===== src/rtl/ctrl_pkg.sv =====
// Shared encodings for the multicycle main controller: opcodes, FSM states,
// datapath mux selects and the packed control word produced by the decoder.
package ctrl_pkg;

   localparam int OPW = 4;

   localparam logic [3:0] OP_RTYPE = 4'b0000;
   localparam logic [3:0] OP_ADDI  = 4'b0001;
   localparam logic [3:0] OP_LW    = 4'b0010;
   localparam logic [3:0] OP_SW    = 4'b0011;
   localparam logic [3:0] OP_BEQ   = 4'b0100;
   localparam logic [3:0] OP_SLTI  = 4'b0101;
   localparam logic [3:0] OP_J     = 4'b0110;

   localparam logic [1:0] ALUOP_RTYPE = 2'b00;
   localparam logic [1:0] ALUOP_SLTI  = 2'b01;
   localparam logic [1:0] ALUOP_BEQ   = 2'b10;
   localparam logic [1:0] ALUOP_ADD   = 2'b11;

   localparam logic [1:0] ALUB_RT    = 2'b00;
   localparam logic [1:0] ALUB_FOUR  = 2'b01;
   localparam logic [1:0] ALUB_IMM   = 2'b10;
   localparam logic [1:0] ALUB_IMMSH = 2'b11;

   localparam logic [1:0] PCSRC_ALU    = 2'b00;
   localparam logic [1:0] PCSRC_ALUOUT = 2'b01;
   localparam logic [1:0] PCSRC_JUMP   = 2'b10;

   typedef enum logic [3:0] {
      FETCH   = 4'd0,
      DECODE  = 4'd1,
      MEMADR  = 4'd2,
      MEMRD   = 4'd3,
      MEMWB   = 4'd4,
      MEMWR   = 4'd5,
      RTYPEEX = 4'd6,
      RTYPEWB = 4'd7,
      BEQEX   = 4'd8,
      ADDIEX  = 4'd9,
      SLTIEX  = 4'd10,
      IMMWB   = 4'd11,
      JEX     = 4'd12
   } state_t;

   typedef struct packed {
      logic       memwrite;
      logic       irwrite;
      logic       regwrite;
      logic       pcen;
      logic       illegal_op;
      logic       iord;
      logic       alusrca;
      logic [1:0] alusrcb;
      logic [1:0] aluop;
      logic [1:0] pcsrc;
      logic       memtoreg;
      logic       regdst;
   } ctrl_t;

   function automatic logic op_legal(input logic [3:0] op);
      return op <= OP_J;
   endfunction

endpackage


===== src/rtl/mc_outdec.sv =====
// Combinational state -> control word decode for the multicycle controller.
// Only FETCH (mem_ready), BEQEX (zero) and DECODE (opcode legality) look past the state.
module mc_outdec
   import ctrl_pkg::*;
(
   input  state_t state,
   input  logic   mem_ready,
   input  logic   zero,
   input  logic   op_ok,
   output ctrl_t  ctrl
);

   always_comb begin
      ctrl       = '0;
      ctrl.aluop = ALUOP_ADD;
      case (state)
         FETCH: begin
            ctrl.alusrcb = ALUB_FOUR;
            ctrl.pcsrc   = PCSRC_ALU;
            ctrl.irwrite = mem_ready;
            ctrl.pcen    = mem_ready;
         end
         DECODE: begin
            ctrl.alusrcb    = ALUB_IMMSH;
            ctrl.illegal_op = ~op_ok;
         end
         MEMADR: begin
            ctrl.alusrca = 1'b1;
            ctrl.alusrcb = ALUB_IMM;
         end
         MEMRD: ctrl.iord = 1'b1;
         MEMWB: begin
            ctrl.memtoreg = 1'b1;
            ctrl.regwrite = 1'b1;
         end
         MEMWR: begin
            ctrl.iord     = 1'b1;
            ctrl.memwrite = 1'b1;
         end
         RTYPEEX: begin
            ctrl.alusrca = 1'b1;
            ctrl.alusrcb = ALUB_RT;
            ctrl.aluop   = ALUOP_RTYPE;
         end
         RTYPEWB: begin
            ctrl.regdst   = 1'b1;
            ctrl.regwrite = 1'b1;
         end
         BEQEX: begin
            ctrl.alusrca = 1'b1;
            ctrl.alusrcb = ALUB_RT;
            ctrl.aluop   = ALUOP_BEQ;
            ctrl.pcsrc   = PCSRC_ALUOUT;
            ctrl.pcen    = zero;
         end
         ADDIEX: begin
            ctrl.alusrca = 1'b1;
            ctrl.alusrcb = ALUB_IMM;
            ctrl.aluop   = ALUOP_ADD;
         end
         SLTIEX: begin
            ctrl.alusrca = 1'b1;
            ctrl.alusrcb = ALUB_IMM;
            ctrl.aluop   = ALUOP_SLTI;
         end
         IMMWB: ctrl.regwrite = 1'b1;
         JEX: begin
            ctrl.pcsrc = PCSRC_JUMP;
            ctrl.pcen  = 1'b1;
         end
         default: ;
      endcase
   end

endmodule


===== src/rtl/mc_controller.sv =====
// Multicycle main control FSM: state register and next-state logic, with the
// control word decoded in mc_outdec and every enable suppressed while reset is high.
module mc_controller
   import ctrl_pkg::*;
#(
   parameter int OPW = 4
)(
   input  logic           clk,
   input  logic           reset,
   input  logic [OPW-1:0] op,
   input  logic           zero,
   input  logic           mem_ready,
   output logic           memwrite,
   output logic           irwrite,
   output logic           regwrite,
   output logic           iord,
   output logic           alusrca,
   output logic [1:0]     alusrcb,
   output logic [1:0]     aluop,
   output logic [1:0]     pcsrc,
   output logic           memtoreg,
   output logic           regdst,
   output logic           pcen,
   output logic           illegal_op
);

   state_t state_q, state_d;
   ctrl_t  ctrl;
   logic   op_ok;

   assign op_ok = op_legal(op);

   always_ff @(posedge clk) begin
      if (reset) state_q <= FETCH;
      else       state_q <= state_d;
   end

   always_comb begin
      state_d = state_q;
      case (state_q)
         FETCH:   if (mem_ready) state_d = DECODE;
         DECODE: begin
            case (op)
               OP_LW, OP_SW: state_d = MEMADR;
               OP_RTYPE:     state_d = RTYPEEX;
               OP_BEQ:       state_d = BEQEX;
               OP_ADDI:      state_d = ADDIEX;
               OP_SLTI:      state_d = SLTIEX;
               OP_J:         state_d = JEX;
               default:      state_d = FETCH;
            endcase
         end
         MEMADR:  state_d = (op == OP_LW) ? MEMRD : MEMWR;
         MEMRD:   if (mem_ready) state_d = MEMWB;
         MEMWR:   if (mem_ready) state_d = FETCH;
         RTYPEEX: state_d = RTYPEWB;
         ADDIEX,
         SLTIEX:  state_d = IMMWB;
         MEMWB, RTYPEWB, BEQEX, IMMWB, JEX: state_d = FETCH;
         default: state_d = FETCH;
      endcase
   end

   mc_outdec u_outdec (
      .state     (state_q),
      .mem_ready (mem_ready),
      .zero      (zero),
      .op_ok     (op_ok),
      .ctrl      (ctrl)
   );

   // Side-effecting strobes are gated so an aborted instruction cannot write.
   assign memwrite   = ctrl.memwrite   & ~reset;
   assign irwrite    = ctrl.irwrite    & ~reset;
   assign regwrite   = ctrl.regwrite   & ~reset;
   assign pcen       = ctrl.pcen       & ~reset;
   assign illegal_op = ctrl.illegal_op & ~reset;
   assign iord       = ctrl.iord;
   assign alusrca    = ctrl.alusrca;
   assign alusrcb    = ctrl.alusrcb;
   assign aluop      = ctrl.aluop;
   assign pcsrc      = ctrl.pcsrc;
   assign memtoreg   = ctrl.memtoreg;
   assign regdst     = ctrl.regdst;

endmodule


===== config.mk =====
export PLATFORM = asap7
export DESIGN_NAME = mc_controller
export DESIGN_NICKNAME = d
export VERILOG_FILES = /design/src/rtl/ctrl_pkg.sv /design/src/rtl/mc_outdec.sv /design/src/rtl/mc_controller.sv
export SDC_FILE = /design/constraint.sdc
export NUM_CORES = 1
export LEC_CHECK = 0
export ABC_AREA = 0
export BUFFER_PORTS_ARGS = -buffer_cell BUFx2_ASAP7_75t_R
export CAP_MARGIN = 20
export CORE_MARGIN = 1.5
export CORE_UTILIZATION = 50
export CORNER = BC
export DETAILED_ROUTE_END_ITERATION = 16
export PLACE_DENSITY_LB_ADDON = 0.12
export SYNTH_ARGS = -nofsm -noshare
export SYNTH_HDL_FRONTEND = slang
export SYNTH_SLANG_ARGS = --single-unit

===== constraint.sdc =====
# times in ps, capacitances in fF
create_clock -name clk -period 240 [get_ports clk]
set_clock_uncertainty 20 [all_clocks]
set_input_delay 48 -clock clk [delete_from_list [all_inputs] [get_ports clk]]
set_output_delay 48 -clock clk [all_outputs]
set_load 0.5 [all_outputs]

==> results of run 1 <==
-- metal layers --
layer	part of all wire [%]	wire [um]
M7	0	0
M6	0	0
M5	5.2	10
M4	9.4	18
M3	48	93
M2	36	69
-- critical path: cells and delay by family, from the launching register on --
family                 cells  cell delay, ps
flip-flops                 1              50
AND/OR/NAND/NOR            1              29
AO/OA/AOI/OAI              1              17
buffers and inverters      2              44
-- synth_stat cells (all sizes together) --
| library cell | number | area (um^2) |
|---|---|---|
| INV | 10 | 0.452 |
| AND3 | 9 | 0.919 |
| AND2 | 7 | 0.612 |
| BUF | 6 | 0.656 |
| AND4 | 5 | 0.510 |
| OR3 | 5 | 0.437 |
| DFFHQN | 4 | 1.17 |
| OA21 | 4 | 0.408 |
| OR2 | 4 | 0.350 |
| OA211 | 3 | 0.350 |
| OR4 | 3 | 0.306 |
| XOR2 | 3 | 0.481 |
| AND5 | 2 | 0.408 |
| AO21 | 2 | 0.175 |
| NAND2 | 2 | 0.175 |
| OAI21 | 2 | 0.233 |
| XNOR2 | 2 | 0.321 |
| AO32 | 1 | 0.117 |
| AO33 | 1 | 0.146 |
| NOR2 | 1 | 0.0875 |
| NOR3 | 1 | 0.160 |
| OA22 | 1 | 0.146 |
| OA31 | 1 | 0.219 |
| OR5 | 1 | 0.117 |
-- per-stage QoR --
stage               util (%)  area [um^2]  power [mW]
floorplan                  -         8.95       0.259
global placement        65.2         11.1       0.300
detailed placement      65.2         11.1       0.301
CTS                     66.5         11.3       0.328
global route            66.5         11.3       0.340
finish                  66.5         11.3       0.326
-- final cells by class --
type	count	area, um^2	area share (%)
multi-input combinational	60	6.68	58.9
timing repair buffer	26	1.95	17.2
sequential	4	1.17	10.3
tap	30	0.875	7.71
inverter	10	0.452	3.98
clock buffer	3	0.219	1.93
-- logic make-up after synthesis --
group,Yosys count,synth area share (%)
xor gates and xnor gates,5,8.96
DFF,4,13.0
AOI/OAI and AO/OA,15,20.0
buffers and inverters,16,12.4
and+or+nand+nor,40,45.6
-- final timing paths --
check	end	slack [ps]	cells past startpoint
max reg2reg	state_q[1]	43	4
min	state_q[3]	33	3
min reg2reg	state_q[0]	59	3
max	pcen	5	4
-- report_power, final --
part	internal (mW)	switching, mW	leakage [nW]
clock	0.0164	0.0102	0.130
combinational	0.137	0.103	7.17
sequential	0.0421	0.0173	0.649
==> impl_metrics.ini, run 1 <==
[run_status]
status = finished, final reports clean

[global_route]
m3_usage_pct = 9.76
grtUsageTotal_pct = 4.69
grt.busiest_layer = M3
grt_use_m4_pct = 1.54
grt_first_pass_wirelength_um = 322
grt_start_max_net_pins = 13
grt_util_m2_pct = 9.09
grt_pass1_vias = 803
grt_overflow = 0

[timing]
finalMaxSlewViolations = 0
setup_viol = 0
timing.hold.ws_ps = 32.6
fmax_ghz = 4.26
setup_ws_ps = 5.06
maxSlewHeadroom_pct = 75.7
hold_viol = 0
timing.final.crit_share_pct = 97.9
rsz0062_at_grt = false
min_period_ps = 235
tightest_slew_ps = 77.9
final.setup.tns_ps = 0

[setup_path]
rr_startpoint = state_q[1]
cp.arrival_ps = 167
required_ps = 172
crit_slowest_cell = DFFHQNx1
startpoint = state_q[3]
max_stage_delay_ps = 50
crit_path_end_kind = output pin
critical_path_class = reg -> out
path_max_fanout = 8
cp_cell_sequence = INVx1 -> AO21x1 -> AND5x1 -> BUFx2
cp-start-kind = flip-flop

[clock_network]
cts_root_buf = BUFx2
numCtsBuffers = 3
cts_tree = built
clk_pin_slew_ps = 7
cts_hold_buf = 0
post_cts_resized = 0
clock_latency_ps = 25
clkSinkCount = 4
h-tree-depth = 1
cts_setup_buffers = 0
cts_buffer_depth = 2

[pwr]
powerDensity_nw_per_um2 = 28700
p_leak_nw = 7.95
vdd_drop_max_mv = 7.83

[floorplan]
dieArea_um2 = 52.3
start_util_pct = 52.5
core_um2 = 17.1
die_y_um = 7.23
io_pins = 23
die_w_um = 7.23
fp-row-count = 15

[yosys]
ys_seq_elements = 4
netlist_area_um2 = 8.95
synth_cell_types = 31
ys_seq_area_share_pct = 13.0
yosys_warnings = 1
syn_nets = 88
syn_inst = 80
avgSynthCellArea_um2 = 0.112

[detailed_routing]
viasPerCell = 6.03
drtIter0Drc = 26
wl_per_cell_um = 1.44
wl_um = 192
detail_route.first_pass.iterations = 4
drcViolationCount = 0
vias = 802
drt.antenna.violating_nets = 0

[min_path]
hold_class = in -> reg
hp-start = reset

[placed_design]
place_ws_ps = 33.3
hpwl_um = 156
finalWeightedCongestion = 0.530
numPortBuffers = 22
placed_cells = 130

[job]
maxCapViolCount = 0

[final_layout]
fin_cells = 133
diodes = 0
largest_register_ffs = 4
drive_gt1_share_pct = 57.3
fillers = 110
final_common_cell = BUFx2
num-nets-final = 113
final_cell_mix = BUFx2, INVx1, AND2x2, AND3x1
regMostFlops = state_q
top_regs = state_q: 4 flops
synthToLayoutAreaGrowth_pct = 26.7
Power figures use the tool's default switching activity.
==> run 2: changes to the inputs <==
- ABC_AREA: 0 -> 1
- CORE_UTILIZATION: 50 -> 51
==> run 2 against run 1 <==
Against the previous run:
- sequential share of layout area decreased by 0.55 points
- maximum frequency increased by 0.29%
- worst hold slack got worse by 17 ps
- sequential power decreased by 36%
- critical path type unchanged
==> impl_metrics.ini, run 2 <==
[yosys]
synthTopCellsByArea = NAND2x1, NOR2x1, DFFHQNx1
synth_compound_area_share_pct = 22.4
yosys_warnings = 1
yosysTopAreaCell = NAND2x1
ys_seq_elements = 4
synth_xor_area_share_pct = 0
syn_nets = 101
synth_top_area_share_pct = 15.6
synthSimpleGateAreaFrac_pct = 55.2
yosysMostFrequentCell = NAND2x1
synth_common_cells = NAND2x1, NOR2x1, INVx1, AOI21x1
synth_cell_types = 22
ys_seq_area_share_pct = 12.3
synth_async_sr_flop_share_pct = 0
synth_comb_area_leader = simple AND/OR/NAND/NOR gates
netlist_area_um2 = 9.51
synth_fa_ha_area_share_pct = 0
syn_inst = 93
synth_flop_cell = DFFHQNx1
avgSynthCellArea_um2 = 0.102

[final_layout]
num-nets-final = 131
largest_register_ffs = 4
final_cell_mix = BUFx2, NAND2x1, NOR2x1
drive_gt1_share_pct = 45.5
regMostFlops = state_q
fin_cells = 151
final_common_cell = BUFx2
synthToLayoutAreaGrowth_pct = 32.4
top_regs = state_q: 4 flops
diodes = 0
fillers = 120

[detailed_routing]
detail_route.first_pass.iterations = 3
m3WireLength_um = 91
m4_length_um = 18
wl_um = 189
routed.top_layer = M5
wl_per_cell_um = 1.25
drtIter0Drc = 21
vias = 789
drt.antenna.violating_nets = 0
drcViolationCount = 0
viasPerCell = 5.23
m2_length_um = 72

[setup_path]
required_ps = 172
ff2ff_setup_slack_ps = 58
timing.rr.end = state_q[2]
crit_path_end_kind = output pin
r2r_cells = 8
cp.arrival_ps = 166
cp-start-kind = flip-flop
critical_path_class = reg -> out
rr_startpoint = state_q[1]
path_max_fanout = 7

[timing]
maxSlewHeadroom_pct = 86.9
timing.final.crit_share_pct = 97.6
finalMaxSlewViolations = 0
rsz0062_at_grt = false
tightest_slew_ps = 41.9
final.setup.tns_ps = 0
setup_viol = 0
min_period_ps = 234
hold_viol = 0
fmax_ghz = 4.27

[min_path]
hp-start = reset
hold_depth = 2
hold_class = in -> reg
whs_endpoint = state_q[1]

[clock_network]
cts_tree = built
numCtsBuffers = 3
clk_pin_slew_ps = 7
clkSinkCount = 4
h-tree-depth = 1
cts_root_buf = BUFx2
cts_buffer_depth = 2
clock_latency_ps = 25

[global_route]
grt_pass1_vias = 759
grt_start_max_net_pins = 8
grt_first_pass_wirelength_um = 322
grt_overflow = 0
grtUsageTotal_pct = 4.89

[pwr]
p_leak_nw = 8.52
powerDensity_nw_per_um2 = 13400
vdd_drop_max_mv = 2.99

[floorplan]
io_pins = 23
die_w_um = 7.32
fp-row-count = 15
core_um2 = 17.3
die_y_um = 7.32
dieArea_um2 = 53.5
start_util_pct = 55.0

[run_status]
status = finished, final reports clean

[placed_design]
placed_cells = 145
numPortBuffers = 22
finalWeightedCongestion = 0.494
hpwl_um = 169

[job]
maxCapViolCount = 0
[run 2: critical path, cell delays in order, from the launching register on]
cell and delay (ps):
DFFHQNx2 57, INVx4 14, NOR2x2 13, NAND2x1 17, INVx1 11, AND3x1 14
BUFx2 13
[run 2: how the worst max path moves through the flow]
stage | to | slack [ps] | from | depth (start not counted)
after floorplan | pcen | 45 | state_q[0] | 5
after global placement | pcen | 23 | state_q[1] | 6
after detailed placement | pcen | 20 | state_q[1] | 6
after CTS | pcen | 0.7 | state_q[1] | 6
after global routing | illegal_op | 0.07 | state_q[1] | 6
final | illegal_op | 6 | state_q[1] | 6
[run 2: timing repair]
| item | CTS | global route |
|---|---|---|
| cloned | 0 | 0 |
| hold endpoints to repair | 0 | 0 |
| setup buffers | 0 | 3 |
| hold buffers | 0 | 0 |
| gates resized for setup | 2 | 3 |
| setup endpoints to repair | 3 | 4 |
| pin swaps | 0 | 1 |
[run 2: cells by family (layout without fill, tap and decap cells)]
family,after synthesis,after routing
buffers and inverters,17,45
AOI/OAI and AO/OA,19,19
and+or+nand+nor,53,53
DFF,4,4
[run 2: power breakdown]
| part | switching, mW | internal (mW) | leakage (nW) |
|---|---|---|---|
| logic | 0.0570 | 0.0470 | 7.57 |
| clock network | 0.00996 | 0.0164 | 0.130 |
| registers | 0.00665 | 0.0316 | 0.822 |
| total | 0.0736 | 0.0951 | 8.52 |
[run 2: final cells by class]
class                   count  area (um^2)  area share, %
clock buffers               3        0.219           1.74
inverters                  16        0.816           6.49
multi-input cells          72         7.44           59.1
flip-flops and latches      4         1.22           9.73
well taps                  30        0.875           6.95
repair buffers             26         2.01           16.0
[run 2: metal layers]
layer / track usage (%) / vias to the layer above
M1: - / 348
M2: 9.60 / 393
M3: 9.88 / 36
M4: 1.70 / 12
M5: 2.64 / 0
M6: 0 / 0
M7: 0 / -
[run 2: stage by stage]
step | setup WS [ps] | power, mW | util [%] | area [um^2] | hold slack (ps)
finish | 5.74 | 0.169 | 72.8 | 12.6 | 15.2
detailed placement | 20.2 | 0.133 | 69.0 | 11.9 | 40.2
global route | 0.0694 | 0.177 | 72.8 | 12.6 | 14.8
CTS | 0.739 | 0.159 | 70.5 | 12.2 | 15.3
global placement | 22.7 | 0.132 | 69.0 | 11.9 | 39.8
floorplan | 44.5 | 0.112 | - | 9.51 | 22.7
==> run 3: changes to the inputs <==
- CORE_UTILIZATION: 51 -> 54
- SYNTH_HIERARCHICAL: unset -> 1
- SYNTH_MINIMUM_KEEP_SIZE: unset -> 0
- clock period: 240 -> 230 ps (I/O delays scaled with it)
==> run 3 against run 2 <==
Against the previous run:
- register-to-register slack got worse by 9 ps
- design area increased by 37%
- routed wire length increased by 30%
- synthesized cell count increased by 24%
- area after synthesis increased by 30%
- largest power group unchanged
- sequential share of layout area decreased by 2.9 points
- sequential cell count unchanged
==> impl_metrics.ini, run 3 <==
[final_layout]
multiInputGateArea_um2 = 9.89
final_common_cell = BUFx2
regArea_um2 = 1.18
largest_register_ffs = 4
synthToLayoutAreaGrowth_pct = 39.4
num-nets-final = 170
regMostFlops = state_q
fillers = 120
drive_gt1_share_pct = 58.1
diodes = 0
top_regs = state_q: 4 flops
fin_cells = 194
final_cell_mix = BUFx2, BUFx3, NOR2x1
final_area_um2 = 17.3

[detailed_routing]
drtIter0Drc = 8
drt.antenna.violating_nets = 0
drcViolationCount = 0
wl_per_cell_um = 1.27
vias = 987
viasPerCell = 5.09
wl_um = 246
detail_route.first_pass.iterations = 2

[setup_path]
crit_path_end_kind = output pin
critical_path_class = reg -> out
cp.arrival_ps = 163
ff2ff_setup_slack_ps = 49
required_ps = 164
cp-start-kind = flip-flop
path_max_fanout = 8

[timing]
setup_viol = 0
min_period_ps = 229
finalMaxSlewViolations = 0
timing.final.crit_share_pct = 99.6
rsz0062_at_grt = true
hold_viol = 0
fmax_ghz = 4.37
maxSlewHeadroom_pct = 89.1
tightest_slew_ps = 34.9

[yosys]
synth_top_area_share_pct = 13.4
syn_inst = 115
yosysTopAreaCell = NOR2x1
synth_common_cells = NOR2x1, NAND2x1, AND2x2, NOR2x2
syn_nets = 123
synth_async_sr_flop_share_pct = 0
synth_flop_cell = DFFHQNx1
netlist_area_um2 = 12.4
synthTopCellsByArea = NOR2x1, NAND2x1, NOR2x2
ys_seq_area_share_pct = 9.41
yosys_warnings = 33
synth_cell_types = 23
avgSynthCellArea_um2 = 0.108
yosysMostFrequentCell = NOR2x1
ys_seq_elements = 4

[floorplan]
die_w_um = 7.79
dieArea_um2 = 60.7
start_util_pct = 56.8
core_um2 = 21.8
fp-row-count = 17
die_y_um = 7.79
io_pins = 23

[pwr]
p_leak_nw = 12.8
vdd_drop_max_mv = 11.8
powerDensity_nw_per_um2 = 32800

[placed_design]
post_dp_cell_area_um2 = 15.0
numPortBuffers = 22
placed_cells = 173
hpwl_um = 190
finalWeightedCongestion = 0.494

[clock_network]
cts_tree = built
clkSinkCount = 4
clock_latency_ps = 25
cts_root_buf = BUFx2
cts_buffer_depth = 2
h-tree-depth = 1
numCtsBuffers = 3
clk_pin_slew_ps = 7

[global_route]
grtUsageTotal_pct = 4.91
grt_overflow = 0
grt_start_max_net_pins = 10
grt_pass1_vias = 1006
grt_first_pass_wirelength_um = 394

[min_path]
hold_class = in -> reg

[run_status]
status = finished, final reports clean

[job]
maxCapViolCount = 0
[run 3: logic make-up after synthesis]
group / synth area share (%)
xor+xnor: 2.71
simple gates: 61.1
compound gates: 15.1
flops: 9.41
buf+inv: 11.8
[run 3: layout make-up]
cell class,count,share of cell area [%]
Multi-Input combinational cell,90,57.2
Timing Repair Buffer,44,21.9
Inverter,19,7.00
Sequential cell,4,6.84
Tap cell,34,5.74
Clock buffer,3,1.27
[run 3: final timing paths]
| check | startpoint | end | cells after the start |
|---|---|---|---|
| setup reg to reg | state_q[2] | state_q[2] | 9 |
| hold / removal | reset | state_q[2] | 4 |
| setup / recovery | state_q[2] | alusrcb[1] | 7 |
| hold reg to reg | state_q[0] | state_q[0] | 4 |
[run 3: worst max-delay path: stages (launching register included)]
cell      delay [ps]
DFFHQNx1          46
INVx5             16
NOR2x2            14
AND2x4            18
NAND2x2            9
BUFx3             13
NAND2x1            6
BUFx2             14
[run 3: what timing repair did]
item	4_1_cts	5_1_grt
endpoints found under the setup margin	5	5
hold buffers	0	0
resized for setup	4	6
setup buffers	11	7
gates cloned	0	0
pin swaps	2	7
[run 3: metrics by stage]
step                TNS (ps)  setup WS (ps)  utilization (%)  total power [mW]  hold WS, ps
CTS                    -1.37          -1.36             75.2             0.528         26.2
finish                     0           1.02             79.2             0.567         26.4
detailed placement         0           10.2             69.0             0.442         41.0
global route           -18.1          -3.77             79.2             0.589         28.7
floorplan                  0           16.5                -             0.392         35.9
global placement           0           12.9             69.0             0.439         40.7
[run 3: power by group]
group | internal [mW] | total, mW | leakage [nW] | switching [mW]
Clock | 0.0171 | 0.0269 | 0.130 | 0.00977
Combinational | 0.221 | 0.480 | 11.9 | 0.259
Sequential | 0.0452 | 0.0593 | 0.690 | 0.0141
[run 3: per-layer routing]
metal	routed length (um)	part of all wire (%)	GRT usage, %
M2	89	36	9.66
M3	134	54	11.4
M4	16	6.5	1.11
M5	6	2.4	1.20
M6	0	0	0
M7	0	0	0
